[config.mk]
export PLATFORM = asap7
export DESIGN_NAME = srl_fifo_reader
export DESIGN_NICKNAME = d
export VERILOG_FILES = /design/src/rtl/srl_fifo_reader.sv
export SDC_FILE = /design/constraint.sdc
export NUM_CORES = 1
export LEC_CHECK = 0
export BUFFER_PORTS_ARGS = -buffer_cell BUFx2_ASAP7_75t_R
export CORE_MARGIN = 1
export CORE_UTILIZATION = 45
export CORNER = BC
export CTS_CLUSTER_SIZE = 40
export DETAILED_ROUTE_END_ITERATION = 10
export PLACE_DENSITY = 0.7
export SLEW_MARGIN = 5
export SYNTH_ARGS = -nofsm -noshare
export SYNTH_HDL_FRONTEND = slang
export SYNTH_SLANG_ARGS = --single-unit
[constraint.sdc]
# times in ps, capacitances in fF
create_clock -name CLK -period 242 [get_ports CLK]
set_clock_uncertainty 15 [all_clocks]
set_input_delay 48.4 -clock CLK [delete_from_list [all_inputs] [get_ports CLK]]
set_output_delay 48.4 -clock CLK [all_outputs]
set_load 0.5 [all_outputs]
[src/rtl/srl_fifo_reader.sv]
// First-word-fall-through FIFO over an SRL-style shift array: data shifts in at
// entry 0 and the head is read by address, so only the count moves on a read.
module srl_fifo_reader #(
  parameter int WIDTH     = 8,
  parameter int ADDR_W    = 5,
  parameter int AF_THRESH = 28
) (
  input  logic              CLK,
  input  logic              RST,
  input  logic              WR_EN,
  input  logic [WIDTH-1:0]  WR_DATA,
  output logic              FULL,
  output logic              ALMOST_FULL,
  input  logic              RD_EN,
  output logic [WIDTH-1:0]  RD_DATA,
  output logic              EMPTY,
  output logic [ADDR_W:0]   LEVEL,
  output logic              OVERFLOW,
  output logic              UNDERFLOW
);

  localparam int DEPTH = 1 << ADDR_W;
  localparam logic [ADDR_W:0] DEPTH_LVL = (ADDR_W+1)'(DEPTH);
  localparam logic [ADDR_W:0] AF_LVL    = (ADDR_W+1)'(AF_THRESH);

  logic [WIDTH-1:0]  mem [DEPTH];
  logic [ADDR_W:0]   cnt;
  logic [ADDR_W-1:0] rd_addr;
  logic              wr_acc;
  logic              rd_acc;
  logic              ovf_q;
  logic              unf_q;

  // Flags depend on cnt only, so acceptance always sees pre-edge state.
  assign EMPTY       = (cnt == '0);
  assign FULL        = (cnt == DEPTH_LVL);
  assign ALMOST_FULL = (cnt >= AF_LVL);
  assign LEVEL       = cnt;
  assign OVERFLOW    = ovf_q;
  assign UNDERFLOW   = unf_q;

  assign wr_acc = WR_EN & ~FULL;
  assign rd_acc = RD_EN & ~EMPTY;

  // At cnt == DEPTH the low bits wrap to zero and cnt-1 lands on DEPTH-1.
  assign rd_addr = ADDR_W'(cnt - 1'b1);
  assign RD_DATA = EMPTY ? '0 : mem[rd_addr];

  // Data storage: no reset; stale words are unreachable once cnt is cleared.
  always_ff @(posedge CLK) begin
    if (!RST && wr_acc) begin
      mem[0] <= WR_DATA;
      for (int i = 1; i < DEPTH; i++) begin
        mem[i] <= mem[i-1];
      end
    end
  end

  // Control: occupancy and sticky error flags.
  always_ff @(posedge CLK) begin
    if (RST) begin
      cnt   <= '0;
      ovf_q <= 1'b0;
      unf_q <= 1'b0;
    end else begin
      if (wr_acc && !rd_acc) begin
        cnt <= cnt + 1'b1;
      end else if (rd_acc && !wr_acc) begin
        cnt <= cnt - 1'b1;
      end
      if (WR_EN && FULL) begin
        ovf_q <= 1'b1;
      end
      if (RD_EN && EMPTY) begin
        unf_q <= 1'b1;
      end
    end
  end

endmodule

[asap7_excerpts/config.mk]
# Some lines of asap7/config.mk
# A value set with ?= is a default, which the design's own settings replace.
export DONT_USE_CELLS          = *x1p*_ASAP7* *xp*_ASAP7*
export DONT_USE_CELLS          += SDF* ICG*
export PLACE_DENSITY ?= 0.60
export MIN_ROUTING_LAYER       ?= M2
export MIN_CLK_ROUTING_LAYER   ?= M4
export MAX_ROUTING_LAYER       ?= M7
[asap7_excerpts/tech.lef]
# Some lines of asap7/lef/asap7_tech_1x_201209.lef
LAYER M2
  TYPE ROUTING ;
  DIRECTION HORIZONTAL ;
  WIDTH 0.018 ;
  PITCH 0.045 0.036 ;
END M2
LAYER M3
  TYPE ROUTING ;
  DIRECTION VERTICAL ;
  PITCH 0.036 ;
  WIDTH 0.018 ;
END M3
LAYER M4
  TYPE ROUTING ;
  DIRECTION HORIZONTAL ;
  PITCH 0.048 ;
  WIDTH 0.024 ;
END M4
LAYER M5
  TYPE ROUTING ;
  DIRECTION VERTICAL ;
  PITCH 0.048 ;
  WIDTH 0.024 ;
END M5
LAYER M6
  TYPE ROUTING ;
  DIRECTION HORIZONTAL ;
  PITCH 0.064 ;
  WIDTH 0.032 ;
END M6
LAYER M7
  TYPE ROUTING ;
  DIRECTION VERTICAL ;
  PITCH 0.064 ;
  WIDTH 0.032 ;
  TYPE ROUTING ;
  DIRECTION VERTICAL ;
END M7
# Some lines of asap7/lef/asap7sc7p5t_28_R_1x_220121a.lef
SITE asap7sc7p5t
  CLASS CORE ;
  SIZE 0.054 BY 0.270 ;
END asap7sc7p5t
[asap7_excerpts/setRC.tcl]
# Some lines of asap7/setRC.tcl
# kohm/um and fF/um, for estimates until the routed wires are extracted.
set_layer_rc -layer M2 -resistance 4.62311E-02 -capacitance 1.84542E-01
set_layer_rc -layer M3 -resistance 3.63251E-02 -capacitance 1.53955E-01
set_layer_rc -layer M4 -resistance 2.03083E-02 -capacitance 1.89434E-01
set_layer_rc -layer M5 -resistance 1.93005E-02 -capacitance 1.71593E-01
set_layer_rc -layer M6 -resistance 1.18619E-02 -capacitance 1.76146E-01
set_layer_rc -layer M7 -resistance 1.25311E-02 -capacitance 1.47030E-01
set_wire_rc -signal -resistance 3.23151E-02 -capacitance 1.73323E-01
set_wire_rc -clock -resistance 5.13971E-02 -capacitance 1.44549E-01
[asap7_excerpts/cells.lib]
/* Excerpt of the cell library that the flow read, with its values unchanged. Cells: for some kinds
   of gate, the type with the most total area after synthesis (run 1). Some cells of the worst setup
   path after synthesis (run 1) are included. Some of that path's arcs have their delay table, in
   full. The other tables are samples, cut to their first index points. All files have the units and
   conditions of the first. Everything else is left out. */
/* asap7/lib/NLDM/asap7sc7p5t_AO_RVT_FF_nldm_211120.lib.gz */
library (asap7sc7p5t_AO_RVT_FF_nldm_211120) {
  delay_model : table_lookup;
  capacitive_load_unit (1,ff);
  leakage_power_unit : "1pW";
  time_unit : "1ps";
  voltage_unit : "1V";
  input_threshold_pct_fall : 50;
  input_threshold_pct_rise : 50;
  nom_temperature : 0;
  nom_voltage : 0.77;
  output_threshold_pct_fall : 50;
  output_threshold_pct_rise : 50;
  slew_lower_threshold_pct_fall : 10;
  slew_lower_threshold_pct_rise : 10;
  slew_upper_threshold_pct_fall : 90;
  slew_upper_threshold_pct_rise : 90;
  operating_conditions (PVT_0P77V_0C) {
    process : 1;
    temperature : 0;
    voltage : 0.77;
  }
  cell (AOI21x1_ASAP7_75t_R) {
    area : 0.11664;
    leakage_power () {
      value : 80.7926;
    }
    pin (Y) {
      direction : output;
      function : "(!A1 * !B) + (!A2 * !B)";
      max_capacitance : 23.04;
    }
    pin (A1) {
      direction : input;
      capacitance : 1.23979;
    }
    pin (A2) {
      direction : input;
      capacitance : 1.08977;
    }
    pin (B) {
      direction : input;
      capacitance : 1.24162;
    }
  }
}
/* asap7/lib/NLDM/asap7sc7p5t_INVBUF_RVT_FF_nldm_220122.lib.gz */
library (asap7sc7p5t_INVBUF_RVT_FF_nldm_211120) {
  lu_table_template (delay_template_7x7_x1) {
    variable_1 : input_net_transition;
    variable_2 : total_output_net_capacitance;
  }
  cell (BUFx2_ASAP7_75t_R) {
    area : 0.0729;
    pin (Y) {
      direction : output;
      function : "A";
      max_capacitance : 92.16;
      timing () {
        related_pin : "A";
        timing_sense : positive_unate;
        timing_type : combinational;
        cell_fall (delay_template_7x7_x1) {
          index_1 ("5, 10, 20, 40, 80, 160, 320");
          index_2 ("1.44, 2.88, 5.76, 11.52, 23.04, 46.08, 92.16");
          values ( \
            "13.3951, 15.6055, 19.421, 26.363, 39.8217, 66.6058, 120.096", \
            "15.033, 17.2451, 21.0313, 27.9712, 41.4448, 68.2199, 121.71", \
            "18.1586, 20.3794, 24.1683, 31.066, 44.5322, 71.325, 124.821", \
            "22.9131, 25.2633, 29.1814, 36.1697, 49.6531, 76.4239, 129.922", \
            "29.5341, 32.0679, 36.0939, 43.2757, 56.7233, 83.4518, 136.725", \
            "38.7051, 41.5085, 45.8997, 53.2235, 66.7106, 93.3994, 146.873", \
            "51.8613, 55.0698, 59.9474, 67.7138, 81.4166, 108.192, 161.789" \
          );
        }
      }
    }
    pin (A) {
      direction : input;
      capacitance : 0.577042;
    }
  }
}
/* asap7/lib/NLDM/asap7sc7p5t_OA_RVT_FF_nldm_211120.lib.gz */
library (asap7sc7p5t_OA_RVT_FF_nldm_211120) {
  cell (OA21x2_ASAP7_75t_R) {
    area : 0.10206;
    leakage_power () {
      value : 118.393;
    }
    pin (Y) {
      direction : output;
      function : "(A1 * B) + (A2 * B)";
      max_capacitance : 92.16;
    }
    pin (A1) {
      direction : input;
      capacitance : 0.618357;
    }
    pin (A2) {
      direction : input;
      capacitance : 0.64849;
    }
    pin (B) {
      direction : input;
      capacitance : 0.636321;
    }
  }
}
/* asap7/lib/NLDM/asap7sc7p5t_SIMPLE_RVT_FF_nldm_211120.lib.gz */
library (asap7sc7p5t_SIMPLE_RVT_FF_nldm_250407) {
  lu_table_template (delay_template_7x7) {
    variable_1 : input_net_transition;
    variable_2 : total_output_net_capacitance;
  }
  power_lut_template (power_template_7x7) {
    variable_1 : input_transition_time;
    variable_2 : total_output_net_capacitance;
  }
  cell (AND2x2_ASAP7_75t_R) {
    area : 0.08748;
    cell_leakage_power : 91.3895;
    leakage_power () {
      value : 91.3895;
    }
    pin (Y) {
      direction : output;
      function : "(A * B)";
      max_capacitance : 92.16;
    }
    pin (A) {
      direction : input;
      capacitance : 0.565527;
    }
    pin (B) {
      direction : input;
      capacitance : 0.577011;
    }
  }
  cell (AND4x1_ASAP7_75t_R) {
    area : 0.10206;
    pin (Y) {
      direction : output;
      function : "(A * B * C * D)";
      max_capacitance : 46.08;
      timing () {
        related_pin : "B";
        timing_sense : positive_unate;
        timing_type : combinational;
        cell_rise (delay_template_7x7) {
          index_1 ("5, 10, 20, 40, 80, 160, 320");
          index_2 ("0.72, 1.44, 2.88, 5.76, 11.52, 23.04, 46.08");
          values ( \
            "20.3351, 23.2283, 28.0631, 36.4554, 51.9949, 82.307, 142.704", \
            "21.2481, 24.134, 28.9659, 37.358, 52.9047, 83.2212, 143.623", \
            "23.2168, 26.0965, 30.9288, 39.3194, 54.8652, 85.2012, 145.603", \
            "26.3191, 29.2817, 34.2178, 42.7747, 58.3775, 88.7442, 149.107", \
            "30.9595, 33.9873, 38.9708, 47.5331, 63.3393, 93.8658, 154.26", \
            "37.8233, 40.9792, 46.0885, 54.7429, 70.5113, 101.122, 161.884", \
            "48.0208, 51.5069, 56.9477, 65.8693, 81.8156, 112.438, 173.087" \
          );
        }
      }
    }
    pin (A) {
      direction : input;
      capacitance : 0.65759;
    }
    pin (B) {
      direction : input;
      capacitance : 0.613859;
    }
    pin (C) {
      direction : input;
      capacitance : 0.612111;
    }
    pin (D) {
      direction : input;
      capacitance : 0.630056;
    }
  }
  cell (NAND2x1_ASAP7_75t_R) {
    area : 0.08748;
    cell_leakage_power : 73.0228;
    leakage_power () {
      value : 73.0228;
    }
    pin (Y) {
      direction : output;
      function : "(!A) + (!B)";
      max_capacitance : 46.08;
      internal_power () {
        related_pin : "B";
        rise_power (power_template_7x7) {
          index_1 ("5, 10, 20");
          index_2 ("0.72, 1.44");
          values ( \
            "0.258992, 0.283162", \
            "0.236216, 0.257186", \
            "0.228164, 0.240709" \
          );
        }
      }
    }
    pin (A) {
      direction : input;
      capacitance : 1.07898;
    }
    pin (B) {
      direction : input;
      capacitance : 1.08055;
    }
  }
  cell (OR2x2_ASAP7_75t_R) {
    area : 0.08748;
    pin (Y) {
      direction : output;
      function : "(A) + (B)";
      max_capacitance : 92.16;
      timing () {
        related_pin : "A";
        timing_sense : positive_unate;
        timing_type : combinational;
        cell_fall (delay_template_7x7) {
          index_1 ("5, 10, 20, 40, 80, 160, 320");
          index_2 ("1.44, 2.88, 5.76, 11.52, 23.04, 46.08, 92.16");
          values ( \
            "16.6202, 19.0773, 23.1727, 30.3887, 44.0183, 70.8838, 124.417", \
            "17.8061, 20.2612, 24.362, 31.584, 45.2245, 72.0898, 125.627", \
            "20.041, 22.4971, 26.5933, 33.8285, 47.4623, 74.31, 127.844", \
            "23.4809, 26.0188, 30.2268, 37.5396, 51.2088, 78.0433, 131.603", \
            "28.4383, 31.1127, 35.4661, 42.9243, 56.6673, 83.543, 137.121", \
            "35.5634, 38.444, 43.0284, 50.6756, 64.5327, 91.4871, 145.055", \
            "45.8059, 49.0244, 54.0396, 62.037, 76.1454, 103.123, 156.634" \
          );
        }
      }
    }
    pin (A) {
      direction : input;
      capacitance : 0.574119;
    }
    pin (B) {
      direction : input;
      capacitance : 0.572042;
    }
  }
}
/* asap7/lib/NLDM/asap7sc7p5t_SEQ_RVT_FF_nldm_220123.lib */
library (asap7sc7p5t_SEQ_RVT_FF_nldm_220123) {
  power_lut_template (passive_power_template_7x1) {
    variable_1 : input_transition_time;
  }
  cell (DFFHQNx1_ASAP7_75t_R) {
    area : 0.2916;
    leakage_power () {
      value : 150.698;
    }
    pin (QN) {
      direction : output;
      function : "IQN";
      max_capacitance : 46.08;
    }
    pin (CLK) {
      direction : input;
      capacitance : 0.52201;
      internal_power () {
        when : "(!D * !QN)";
        fall_power (passive_power_template_7x1) {
          index_1 ("5, 10");
          values ( \
            "0.729938, 0.724046" \
          );
        }
      }
    }
    pin (D) {
      direction : input;
      capacitance : 0.62135;
    }
    ff (IQN,IQNN) {
      clocked_on : "CLK";
      next_state : "!D";
    }
  }
}
* Word level (Yosys, flattened, before mapping)
Memory sizes are Yosys's and may differ from the RTL's. Cells that the tools add are included.
Word-level totals: output and inout port bits 19, register bits 8, memory bits (read-only) 0, memories 1, logic and storage cells 27, latch bits 0, bits in writable memories 256
Memory list:
- mem | words 32, width 8, rd ports 32, clocked after memory_dff 0, wr ports 32, line 26 | logic [WIDTH-1:0] mem [DEPTH];
Operators by class: shifts and indexed selects 0, magnitude comparators 1, multiply operators 0, div/mod/pow operators 0, equality and inequality tests 1, multiplexer cells 5, add/subtract/negate cells 2, reduce and logical (&&, ||, !) cells 10, bitwise operators 4
Operators by type and width (count):
- 6-bit two-way mux | 2
- 8-bit two-way mux | 1
- 6-bit by 1-bit adder with 6-bit output (second input constant) | 1
- 6-bit == test (second input constant) | 1
- 6-bit by 5-bit >= comparator with 1-bit output (second input constant) | 1
- 6-bit zero test | 1
- 6-bit by 1-bit subtractor with 6-bit output (second input constant) | 1
- 1-bit logical AND | 5
- 1-bit zero test | 3
- 1-bit AND | 2
- 1-bit two-way mux | 2
- 1-bit inverter | 2
- 2-bit nonzero test | 1

* Depth between registers and ports, before layout
Gate-level depths: netlist (run 1).
depth after elaboration 7, gate-level depth with buffers 9, depth with buffers taken out 7

* Least setup slack after synthesis (run 1)
OpenSTA, ideal clock, no wires.
path kind register -> output, from register cnt[0], in the netlist LEVEL[0], to output RD_DATA[6], slack -16.7 ps, data required time 178.6 ps, arrival 195.3 ps, stages on the path, launching flop included 8, path through DFFHQNx1 -> BUFx2 -> OR2x2 -> BUFx2 -> OA22x2 -> AO221x1 -> NAND3x1 -> AND4x1
On the way: word-level cells in the longest chain between the ends 3
Ends and longest elaborated chain:
- start, declared | line 27 | logic [ADDR_W:0] cnt;
- start signal, assigned | line 67 | cnt <= cnt + 1'b1;
- start signal, assigned | line 69 | cnt <= cnt - 1'b1;
- 6-bit by 1-bit subtractor with 6-bit output
- memory 32 x 8 bit
- 8-bit two-way mux (*) | line 47 | assign RD_DATA = EMPTY ? '0 : mem[rd_addr];
- end, declared | line 15 | output logic [WIDTH-1:0] RD_DATA,
Every way passes the cells marked *; elsewhere a longest branch is shown, timed or not.

* Worst setup path in the final report (run 1)
from register cnt[1], in the netlist LEVEL[1], to output RD_DATA[4]
Same word-level chain as after synthesis.

* The excerpt's cells in the synthesized netlist (run 1)
Cells by type:
- DFFHQNx1 | count 264, total area 76.982 um^2
- NAND2x1 | count 239, total area 20.908 um^2
- OA21x2 | count 147, total area 15.003 um^2
- AOI21x1 | count 103, total area 12.014 um^2
- AND2x2 | count 122, total area 10.673 um^2
- BUFx2 | count 51, total area 3.718 um^2
- AND4x1 | count 4, total area 0.408 um^2
- OR2x2 | count 2, total area 0.175 um^2
- other types (27) | count 438, total area 42.588 um^2
- total | count 1370, total area 182.469 um^2

* Worst setup path after synthesis (run 1), arc by arc
OpenSTA, ideal clock, no wires.
Launch: path kind register -> output, launch clock arrival 0.0 ps
Arcs:
- DFFHQNx1 | arc CLK to QN, edges rise to fall, slew at the input 0.0 ps, fanout 6, load 4.64 fF, cell delay 45.4 ps, arrival at the output 45.4 ps
- BUFx2 | arc A to Y, edges fall to fall, slew at the input 33.0 ps, fanout 10, load 6.11 fF, cell delay 27.8 ps, arrival at the output 73.3 ps
- OR2x2 | arc A to Y, edges fall to fall, slew at the input 18.7 ps, fanout 1, load 0.58 fF, cell delay 18.3 ps, arrival at the output 91.6 ps
- BUFx2 | arc A to Y, edges fall to fall, slew at the input 6.0 ps, fanout 9, load 9.74 fF, cell delay 24.6 ps, arrival at the output 116.1 ps
- OA22x2 | arc B2 to Y, edges fall to fall, slew at the input 26.9 ps, fanout 1, load 0.57 fF, cell delay 23.8 ps, arrival at the output 139.9 ps
- AO221x1 | arc B1 to Y, edges fall to fall, slew at the input 6.9 ps, fanout 1, load 1.28 fF, cell delay 21.4 ps, arrival at the output 161.3 ps
- NAND3x1 | arc C to Y, edges fall to rise, slew at the input 11.6 ps, fanout 1, load 0.61 fF, cell delay 12.7 ps, arrival at the output 174.0 ps
- AND4x1 | arc B to Y, edges rise to rise, slew at the input 14.4 ps, fanout 1, load 0.50 fF, cell delay 21.2 ps, arrival at the output 195.3 ps
At the end point: arrival 195.3 ps, data required time 178.6 ps, slack -16.7 ps

==> results.py, run 1 <==
metrics = {
    "run_status": {
        "status": "complete, but fails checks",
        "violations": "setup timing",
    },
    "logic_synthesis": {
        "yosys_warnings": 1,
        "synthMostInstantiatedCell": "DFFHQNx1",
        "synth-xor-area-share_pct": 0.895,
        "async_reset_ff_share_pct": 0,
        "synth_area_leader_cell": "DFFHQNx1",
        "netlist_instances": 1370,
        "ys.flop_type": "DFFHQNx1",
        "synth_comb_area_leader": "compound AO/OA/AOI/OAI gates",
        "syn_nets": 1382,
        "synth_area_per_cell_um2": 0.133,
        "ys_top_cells_by_count": "264 x DFFHQNx1, 239 x NAND2x1, 147 x OA21x2",
        "seq_area_frac_synth_pct": 42.2,
        "synthSimpleGateAreaFrac_pct": 20.7,
        "synth_compound_area_share_pct": 28.1,
        "yosysUniqueCellTypes": 35,
        "synth_top_area_share_pct": 42.2,
        "syn_area_um2": 182,
        "synth_fa_ha_area_share_pct": 0,
        "synth.area.top_cells": "DFFHQNx1 42%, NAND2x1 11%, OA21x2 8.2%, AOI21x1 6.6%, AND2x2 5.8%",
        "ys_ff_latch": 264,
    },
    "die": {
        "start_util_pct": 45.5,
        "die_width_um": 22.1,
        "rows": 74,
        "die-area_um2": 490,
        "fp.coreArea_um2": 401,
        "io_pins": 31,
        "dieHeight_um": 22.1,
    },
    "final_layout": {
        "multi_input_area_um2": 92.2,
        "n_fill_cell": 1885,
        "nets": 1530,
        "drive_above_1_share_pct": 45.0,
        "diodes": 0,
        "area_delta_synth_final_pct": 15.7,
        "seqCellArea_um2": 77.0,
    },
    "setup_path": {
        "critPathRequiredTime_ps": 179,
        "end_kind": "output port",
        "criticalPathCategory": "reg -> out",
        "crit_arrival_ps": 301,
        "crit_fanout": 25,
        "r2r-end": "mem[30][2]",
        "r2r-start": "LEVEL[0]",
        "r2r_cells": 8,
        "start_kind": "register",
        "timing.reg2reg.setup_slack_ps": -35,
    },
    "hold_path": {
        "hold_start": "RST",
        "worstHoldEndpoint": "LEVEL[2]",
        "hold_depth": 5,
        "hp-class": "in -> reg",
    },
    "clocking": {
        "cts_tree": "done",
        "clk_latency_ps": 79,
        "cts_made_buffers": 31,
        "h-tree-depth": 1,
        "cts-root-buf": "BUFx4",
        "cts.path.max_buffers": 3,
        "clock_sinks": 264,
        "clkTransAtPathRegs_ps": 12,
    },
    "timing": {
        "fin_crit_sh_pct": 151,
        "maxSlewHeadroom_pct": 86.2,
        "max_freq_ghz": 2.74,
        "setup_viol": 275,
        "rsz0062_at_grt": "yes",
        "final.min_clock_period_ps": 364,
        "worst-slew-pin-transition_ps": 44.3,
        "fin_ws_ps": -122,
        "hold_violations": 0,
        "finalMaxSlewViolations": 0,
    },
    "placement": {
        "dp_hpwl_um": 2270,
        "io_buffers": 30,
        "dpl_worst_slack_ps": -43.8,
        "gp_congestion": 0.560,
    },
    "job": {
        "maxCapViolCount": 0,
    },
    "route": {
        "wirelength_um": 3510,
        "antenna_left": 0,
        "route.detailed.drc": 0,
        "viasPerCell": 7.26,
        "first_iter_violations": 332,
        "wl_per_cell_um": 2.07,
        "dr.pass1.iters": 4,
        "routed-via-count": 12279,
    },
    "grt": {
        "use_m4_pct": 1.74,
        "grt_pass1_wl_um": 5430,
        "m2_usage_pct": 19.7,
        "grt_max_degree": 41,
        "grt_pass1_vias": 10912,
        "grt_use_total_pct": 8.42,
        "m3_usage_pct": 17.8,
        "gr-total-overflow": 0,
        "top_usage_layer": "M2",
    },
    "pwr": {
        "irDropWorstVdd_uv": 13300,
        "power_density_nw_per_um2": 38400,
        "power_leakage_nw": 145,
        "finalPower_mw": 8.11,
    },
}
[per-layer routing]
| metal | wire [um] | share of wire [%] | up-vias |
|---|---|---|---|
| M1 | - | - | 4910 |
| M2 | 1390 | 40 | 6776 |
| M3 | 1770 | 50 | 517 |
| M4 | 272 | 7.8 | 76 |
| M5 | 75 | 2.1 | 0 |
| M6 | 0 | 0 | 0 |
| M7 | 0 | 0 | - |
[metrics by stage]
stage / hold WS, ps / area [um^2] / utilization, % / TNS [ps] / std cells
2_1_floorplan: 21.3 / 184 / - / -36.6 / 1370
3_3_place_gp: 22.8 / 193 / 48.0 / -7145 / 1563
3_5_place_dp: 23.4 / 193 / 48.0 / -7225 / 1563
4_1_cts: 0.157 / 207 / 51.5 / -6263 / 1671
5_1_grt: 6.86 / 211 / 52.6 / -8474 / 1691
6_report: 10.5 / 211 / 52.6 / -7182 / 1691
[repair_timing]
action                                 CTS  global route
gates cloned                             8             6
endpoints found under the hold margin   14             2
resized for setup                       32            44
setup endpoints to repair              273           273
hold buffers                            37             2
pin swaps                                6             1
setup buffers                            5            12
[how the worst max path moves through the flow]
| stage | start | endpoint | slack, ps | cells after the start |
|---|---|---|---|---|
| CTS | LEVEL[1] | RD_DATA[6] | -122 | 9 |
| finish | LEVEL[1] | RD_DATA[4] | -122 | 9 |
| global route | LEVEL[1] | RD_DATA[6] | -131 | 9 |
| floorplan | LEVEL[1] | RD_DATA[1] | -7 | 8 |
| detailed placement | LEVEL[0] | RD_DATA[6] | -44 | 7 |
| global placement | LEVEL[0] | RD_DATA[6] | -43 | 7 |
[placed cells by master, fill, tap and decap left out, types with 3 or more instances in the layout]
master	synthesis	layout
AND2x2	122	110
OA222x2	12	12
AO21x1	54	54
BUFx3	33	86
BUFx4	0	6
AND4x1	4	4
BUFx12f	1	19
AOI22x1	5	5
BUFx12	0	6
INVx2	2	3
NAND2x2	0	7
NAND2x1	239	232
OA33x2	14	14
AND3x1	8	6
OAI22x1	10	10
AND2x4	2	14
INVx1	107	106
NOR2x1	25	25
OA211x2	88	88
AOI211x1	9	9
AOI21x1	103	103
XNOR2x2	8	8
BUFx6f	17	35
OAI21x1	4	4
BUFx8	0	28
BUFx10	0	3
DFFHQNx1	264	261
AO221x1	4	4
BUFx2	51	81
OA21x2	147	147
BUFx4f	4	12
OR3x1	22	21
[area by class of cell]
class,instances,share of cell area (%)
Clock buffer,57,3.94
Clock inverter,1,0.0552
Inverter,111,2.37
Multi-Input combinational cell,891,43.7
Sequential cell,264,36.5
Tap cell,148,2.04
Timing Repair Buffer,219,11.4
[critical path, cell delays in order (launching register included)]
cell and delay [ps]:
DFFHQNx3 59, BUFx12f 22, BUFx6f 20, NAND2x1 16
OA211x2 22, AOI211x1 8, AO21x1 20, AOI22x1 10
AND3x1 20, BUFx2 13
[flip-flops by register name (all words and copies together), names as in the netlist]
name / flops
UNDERFLOW: 1
mem: 256
OVERFLOW: 1
LEVEL: 6
[report_power, final]
group,leakage [nW],total (mW),internal (mW),switching [mW]
Combinational,102,4.04,2.15,1.89
Clock,7.09,1.46,0.857,0.607
Sequential,36.1,2.61,2.27,0.335
Total,145,8.11,5.28,2.83
[cell families (layout without fill, tap and decap cells)]
family,after synthesis,after routing
AOI/OAI and AO/OA,452,452
and+or+nand+nor,427,429
DFF,264,264
buffers and inverters,217,388
xor gates and xnor gates,10,10
Note: power is estimated with default switching activity, not from simulation.
==> run 2: changes to the inputs <==
--- a/config.mk
+++ b/config.mk
@@ -16,3 +16,4 @@
 export SYNTH_ARGS = -nofsm -noshare
 export SYNTH_HDL_FRONTEND = slang
 export SYNTH_SLANG_ARGS = --single-unit
+export TNS_END_PERCENT = 50
==> run 2 against run 1 <==
The run still ends with setup timing unresolved. Die area unchanged. First-iteration DRC count down 32%. Hold slack worse by 4.7 ps. Sequential cell count stayed put. Clock power is 9% lower. Global-route usage is 0.96 points higher. Sequential share of layout area fell by 3.2 points. Sequential power grew 3%. Largest power group unchanged. Highest routed layer unchanged.
==> results.py, run 2 (synthesis results as in run 1) <==
metrics = {
    "run_status": {
        "status": "complete, but fails checks",
        "violations": "setup timing",
    },
    "pwr": {
        "power_density_nw_per_um2": 36200,
        "finalPower_mw": 8.36,
        "irDropWorstVdd_uv": 14400,
        "power_leakage_nw": 169,
    },
    "setup_path": {
        "crit_arrival_ps": 301,
        "critPathRequiredTime_ps": 179,
        "cp_slowest_cell": "DFFHQNx3",
        "slowest_delay_ps": 58,
        "criticalPathCategory": "reg -> out",
        "end_kind": "output port",
        "worstPathCellList": "BUFx12f > BUFx6f > NAND2x1 > OA211x2 > OA33x2 > AO21x1 > AND3x1 > BUFx2",
        "crit_fanout": 18,
        "start_kind": "register",
    },
    "final_layout": {
        "area_delta_synth_final_pct": 26.6,
        "n_fill_cell": 1798,
        "post-route-util_pct": 57.6,
        "top_register": "mem",
        "drive_above_1_share_pct": 51.0,
        "finalNonFillerCells": 1718,
        "mostFrequentLayoutCell": "DFFHQNx1",
        "mostFrequentLayoutCells": "261 x DFFHQNx1, 154 x NAND2x1, 147 x OA21x2",
        "largest_reg_flops": 256,
        "nets": 1566,
        "diodes": 0,
    },
    "route": {
        "dr_wl_m3_um": 1920,
        "wirelength_um": 3810,
        "antenna_left": 0,
        "route.detailed.drc": 0,
        "dr.pass1.iters": 4,
        "dr_wl_m4_um": 301,
        "viasPerCell": 7.38,
        "first_iter_violations": 227,
        "routed-via-count": 12684,
        "drt-m2-wl_um": 1500,
        "wl_per_cell_um": 2.21,
    },
    "clocking": {
        "cts-root-buf": "BUFx4",
        "h-tree-depth": 1,
        "cts_made_buffers": 31,
        "clk_latency_ps": 78,
        "clock_sinks": 264,
        "cts.path.max_buffers": 3,
        "cts_tree": "done",
        "clkTransAtPathRegs_ps": 12,
    },
    "die": {
        "dieHeight_um": 22.1,
        "die_width_um": 22.1,
        "io_pins": 31,
        "die-area_um2": 490,
        "fp.coreArea_um2": 401,
        "start_util_pct": 45.5,
        "rows": 74,
    },
    "grt": {
        "grt_pass1_vias": 11670,
        "grt_max_degree": 36,
        "gr-total-overflow": 0,
        "use_m4_pct": 1.56,
        "grt_use_total_pct": 9.37,
        "m3_usage_pct": 19.7,
        "grt_pass1_wl_um": 6010,
        "m2_usage_pct": 22.6,
        "top_usage_layer": "M2",
    },
    "placement": {
        "dpl.cell_count": 1561,
        "dpl_worst_slack_ps": -41.0,
        "io_buffers": 30,
        "dp_hpwl_um": 2270,
        "gp_congestion": 0.546,
    },
    "timing": {
        "rsz0062_at_grt": "yes",
        "worst-slew-pin-transition_ps": 47.0,
        "max_freq_ghz": 2.74,
        "maxSlewHeadroom_pct": 85.3,
        "fin_tns_setup_ps": -11628,
        "final.min_clock_period_ps": 364,
        "fin_crit_sh_pct": 151,
        "finalMaxSlewViolations": 0,
        "hold_violations": 0,
        "fin_ws_ps": -122,
        "setup_viol": 274,
    },
    "hold_path": {
        "hp-class": "in -> reg",
    },
    "job": {
        "maxCapViolCount": 0,
    },
}
-- run 2: changes by cell type in the layout (fill, tap and decap cells not counted), moves of 16 or more --
cell	delta
NAND2x2	+78
NAND2x1	-78
BUFx6f	+16
AND2x2	-90
BUFx12f	+40
AND2x4	+90
-- run 2: path summary, 6_finish.rpt --
kind	startpoint	endpoint	slack, ps	cells past startpoint
worst max-delay path	LEVEL[1]	RD_DATA[3]	-122	8
worst max register to register	LEVEL[0]	mem[9][3]	-53	12
worst min register to register	mem[10][3]	mem[10][3]	25	1
worst min-delay path	WR_DATA[1]	mem[0][1]	6	5
-- run 2: worst max-delay path: cells and delay by family (launching register included) --
family	cells	cell delay [ps]
AOI/OAI and AO/OA	3	74
DFF	1	58
buffers and inverters	3	57
and+or+nand+nor	2	21
-- run 2: final cells by class --
class                           instances  area [um^2]  share of cell area [%]
Multi-Input combinational cell        889          102                    44.1
Sequential cell                       264         77.0                    33.3
Clock inverter                          2        0.146                  0.0631
Inverter                              111         5.04                    2.18
Tap cell                              148         4.32                    1.87
Clock buffer                           47         7.12                    3.08
Timing Repair Buffer                  257         35.5                    15.4
-- run 2: stage by stage --
stage,cell area [um^2],hold slack (ps)
final,231,5.81
after global routing,231,0.308
after CTS,225,0.931
after detailed placement,193,22.8
after global placement,193,22.6
after floorplan,184,21.3
-- run 2: timing repair --
action / 4_1_cts / 5_1_grt
pin swaps: 15 / 8
gates resized for setup: 286 / 104
hold buffers: 34 / 5
hold endpoints to repair: 16 / 6
cloned: 37 / 5
setup buffers: 25 / 12
endpoints found under the setup margin: 273 / 277
-- run 2: power breakdown --
group / internal [mW] / switching, mW / leakage (nW)
Clock: 0.738 / 0.591 / 6.10
Sequential: 2.27 / 0.403 / 36.1
Combinational: 2.39 / 1.97 / 127
Total: 5.40 / 2.96 / 169
-- run 2: routing by layer --
metal	vias to the layer above	share of wire, %
M7	-	0
M2	7060	39
M6	0	0
M4	68	7.9
M3	587	50
M5	0	2.1
M1	4969	-
==> run 3: changes to the inputs <==
==> constraint.sdc (replaced) <==
# times in ps, capacitances in fF
create_clock -name CLK -period 242 [get_ports CLK]
set_clock_uncertainty 15 [all_clocks]
set_input_delay 24.2 -clock CLK [delete_from_list [all_inputs] [get_ports CLK]]
set_output_delay 24.2 -clock CLK [all_outputs]
set_load 0.5 [all_outputs]
==> run 3 against run 2 <==
The run still ends with setup timing unresolved. Wire length increased by 0.32%. Clock power barely moved. Maximum frequency up 5.0%. Non-clock buffer count rose by 10. Via count increased by 0.91%. Global-route usage is 0.24 points lower. Sequential power about the same. Final cell count grew 1.2%. Critical path type unchanged. Largest power group unchanged.
==> results.py, run 3 (synthesis results as in run 1) <==
metrics = {
    "run_status": {
        "status": "complete, but fails checks",
        "violations": "setup timing",
    },
    "route": {
        "first_iter_violations": 250,
        "antenna_left": 0,
        "route.detailed.drc": 0,
        "wirelength_um": 3820,
        "wl_per_cell_um": 2.20,
        "viasPerCell": 7.36,
        "dr.pass1.iters": 4,
        "routed-via-count": 12800,
    },
    "setup_path": {
        "start_kind": "register",
        "timing.reg2reg.setup_slack_ps": -38,
        "crit_fanout": 31,
        "r2r-start": "LEVEL[1]",
        "worstPathCellList": "BUFx12f > BUFx12f > NAND2x1 > OA211x2 > OA33x2 > AO21x1 > AND4x1 > BUFx3",
        "crit_cells": 8,
        "r2r_cells": 11,
        "slowest_delay_ps": 58,
        "path_delay_family": "flip-flops",
        "end_kind": "output port",
        "crit_buf_inv": 3,
        "cp_slowest_cell": "DFFHQNx3",
        "r2r-end": "mem[17][0]",
        "path_common_cell": "BUFx12f",
        "critPathRequiredTime_ps": 203,
        "criticalPathCategory": "reg -> out",
        "crit_arrival_ps": 308,
    },
    "grt": {
        "grt_use_total_pct": 9.14,
        "grt_max_degree": 32,
        "grt_pass1_wl_um": 5850,
        "gr-total-overflow": 0,
        "grt_pass1_vias": 11492,
    },
    "timing": {
        "maxSlewHeadroom_pct": 85.1,
        "finalMaxSlewViolations": 0,
        "final.min_clock_period_ps": 347,
        "max_freq_ghz": 2.88,
        "fin_tns_setup_ps": -6240,
        "whs_ps": 5.93,
        "rsz0062_at_grt": "yes",
        "fin_ws_ps": -105,
        "hold_violations": 0,
        "fin_crit_sh_pct": 143,
        "worst-slew-pin-transition_ps": 47.8,
        "setup_viol": 250,
    },
    "hold_path": {
        "hold_depth": 7,
        "hp-class": "in -> reg",
        "worstHoldEndpoint": "mem[0][5]",
        "hold_start": "WR_DATA[5]",
    },
    "final_layout": {
        "largest_reg_flops": 256,
        "mostFrequentLayoutCells": "262 x DFFHQNx1, 180 x NAND2x1, 147 x OA21x2",
        "top_register": "mem",
        "final_area_um2": 231,
        "diodes": 0,
        "finalNonFillerCells": 1738,
        "area_delta_synth_final_pct": 26.3,
        "drive_above_1_share_pct": 50.1,
        "nets": 1579,
        "n_fill_cell": 1810,
        "mostFrequentLayoutCell": "DFFHQNx1",
    },
    "clocking": {
        "cts-root-buf": "BUFx4",
        "cts.path.max_buffers": 3,
        "clock_sinks": 264,
        "cts_tree": "done",
        "clkTransAtPathRegs_ps": 13,
        "clk_latency_ps": 79,
        "h-tree-depth": 1,
        "cts_made_buffers": 31,
    },
    "pwr": {
        "power_density_nw_per_um2": 35800,
        "irDropWorstVdd_uv": 16800,
        "power_leakage_nw": 167,
    },
    "die": {
        "fp.coreArea_um2": 401,
        "start_util_pct": 45.5,
        "die_width_um": 22.1,
        "die-area_um2": 490,
        "rows": 74,
        "dieHeight_um": 22.1,
        "io_pins": 31,
    },
    "placement": {
        "dpl_worst_slack_ps": -19.6,
        "dp_hpwl_um": 2290,
        "io_buffers": 30,
        "postPlaceCellArea_um2": 193,
        "gp_congestion": 0.568,
        "dpl.cell_count": 1562,
    },
    "job": {
        "maxCapViolCount": 0,
    },
}
## run 3: cell count changes in the layout (fill, tap and decap cells not counted), moves of 4 or more
| cell | before | now |
|---|---|---|
| BUFx3 | 75 | 65 |
| NAND2x2 | 85 | 59 |
| BUFx4f | 9 | 18 |
| BUFx4 | 8 | 4 |
| NAND2x1 | 154 | 180 |
| BUFx12f | 59 | 63 |
| BUFx2 | 70 | 93 |
| AND2x4 | 104 | 93 |
| AND2x2 | 20 | 31 |
## run 3: area by class of cell
| type | count | area (um^2) | share of cell area, % |
|---|---|---|---|
| Sequential cell | 264 | 77.0 | 33.4 |
| Inverter | 111 | 4.97 | 2.16 |
| Clock buffer | 54 | 7.57 | 3.28 |
| Tap cell | 148 | 4.32 | 1.87 |
| Timing Repair Buffer | 267 | 36.2 | 15.7 |
| Clock inverter | 2 | 0.190 | 0.0822 |
| Multi-Input combinational cell | 892 | 100 | 43.5 |
## run 3: layer usage
| layer | vias up | global-route usage [%] | routed length [um] |
|---|---|---|---|
| M3 | 577 | 18.5 | 1900 |
| M4 | 82 | 1.71 | 288 |
| M5 | 2 | 1.61 | 90 |
| M6 | 0 | 0 | 0 |
| M7 | - | 0 | 0 |
| M2 | 7129 | 22.6 | 1530 |
| M1 | 5010 | - | - |
## run 3: worst max path at each step
stage / start / to / slack (ps)
3_3_place_gp: LEVEL[1] / RD_DATA[2] / -19
2_1_floorplan: LEVEL[0] / RD_DATA[6] / 8
6_report: LEVEL[1] / RD_DATA[1] / -105
3_5_place_dp: LEVEL[1] / mem[4][0] / -20
5_1_grt: LEVEL[1] / RD_DATA[1] / -112
4_1_cts: LEVEL[1] / RD_DATA[1] / -100
## run 3: stage by stage
stage                     power [mW]  utilization, %
final                           8.26            57.4
after global routing            8.50            57.4
after global placement          6.50            48.0
after floorplan                 5.58               -
after detailed placement        6.51            48.0
after CTS                       8.07            54.2
## run 3: worst reg2reg max path: cells and delay by family (launching register included)
kind,cells,stage delay (ps)
compound gates,2,52
flops,1,56
buf+inv,7,107
simple gates,2,39
## run 3: report_power, final
group / leakage, nW / total (mW) / internal (mW) / switching, mW
clock network: 6.34 / 1.36 / 0.758 / 0.606
logic: 125 / 4.22 / 2.31 / 1.92
registers: 36.1 / 2.67 / 2.27 / 0.398
total: 167 / 8.26 / 5.34 / 2.92
## run 3: repair_timing
action	4_1_cts	5_1_grt
pin swaps	6	4
setup buffers	14	9
cloned	32	9
resized for setup	157	196
endpoints found under the hold margin	56	2
hold buffers	58	2
setup endpoints to repair	268	264
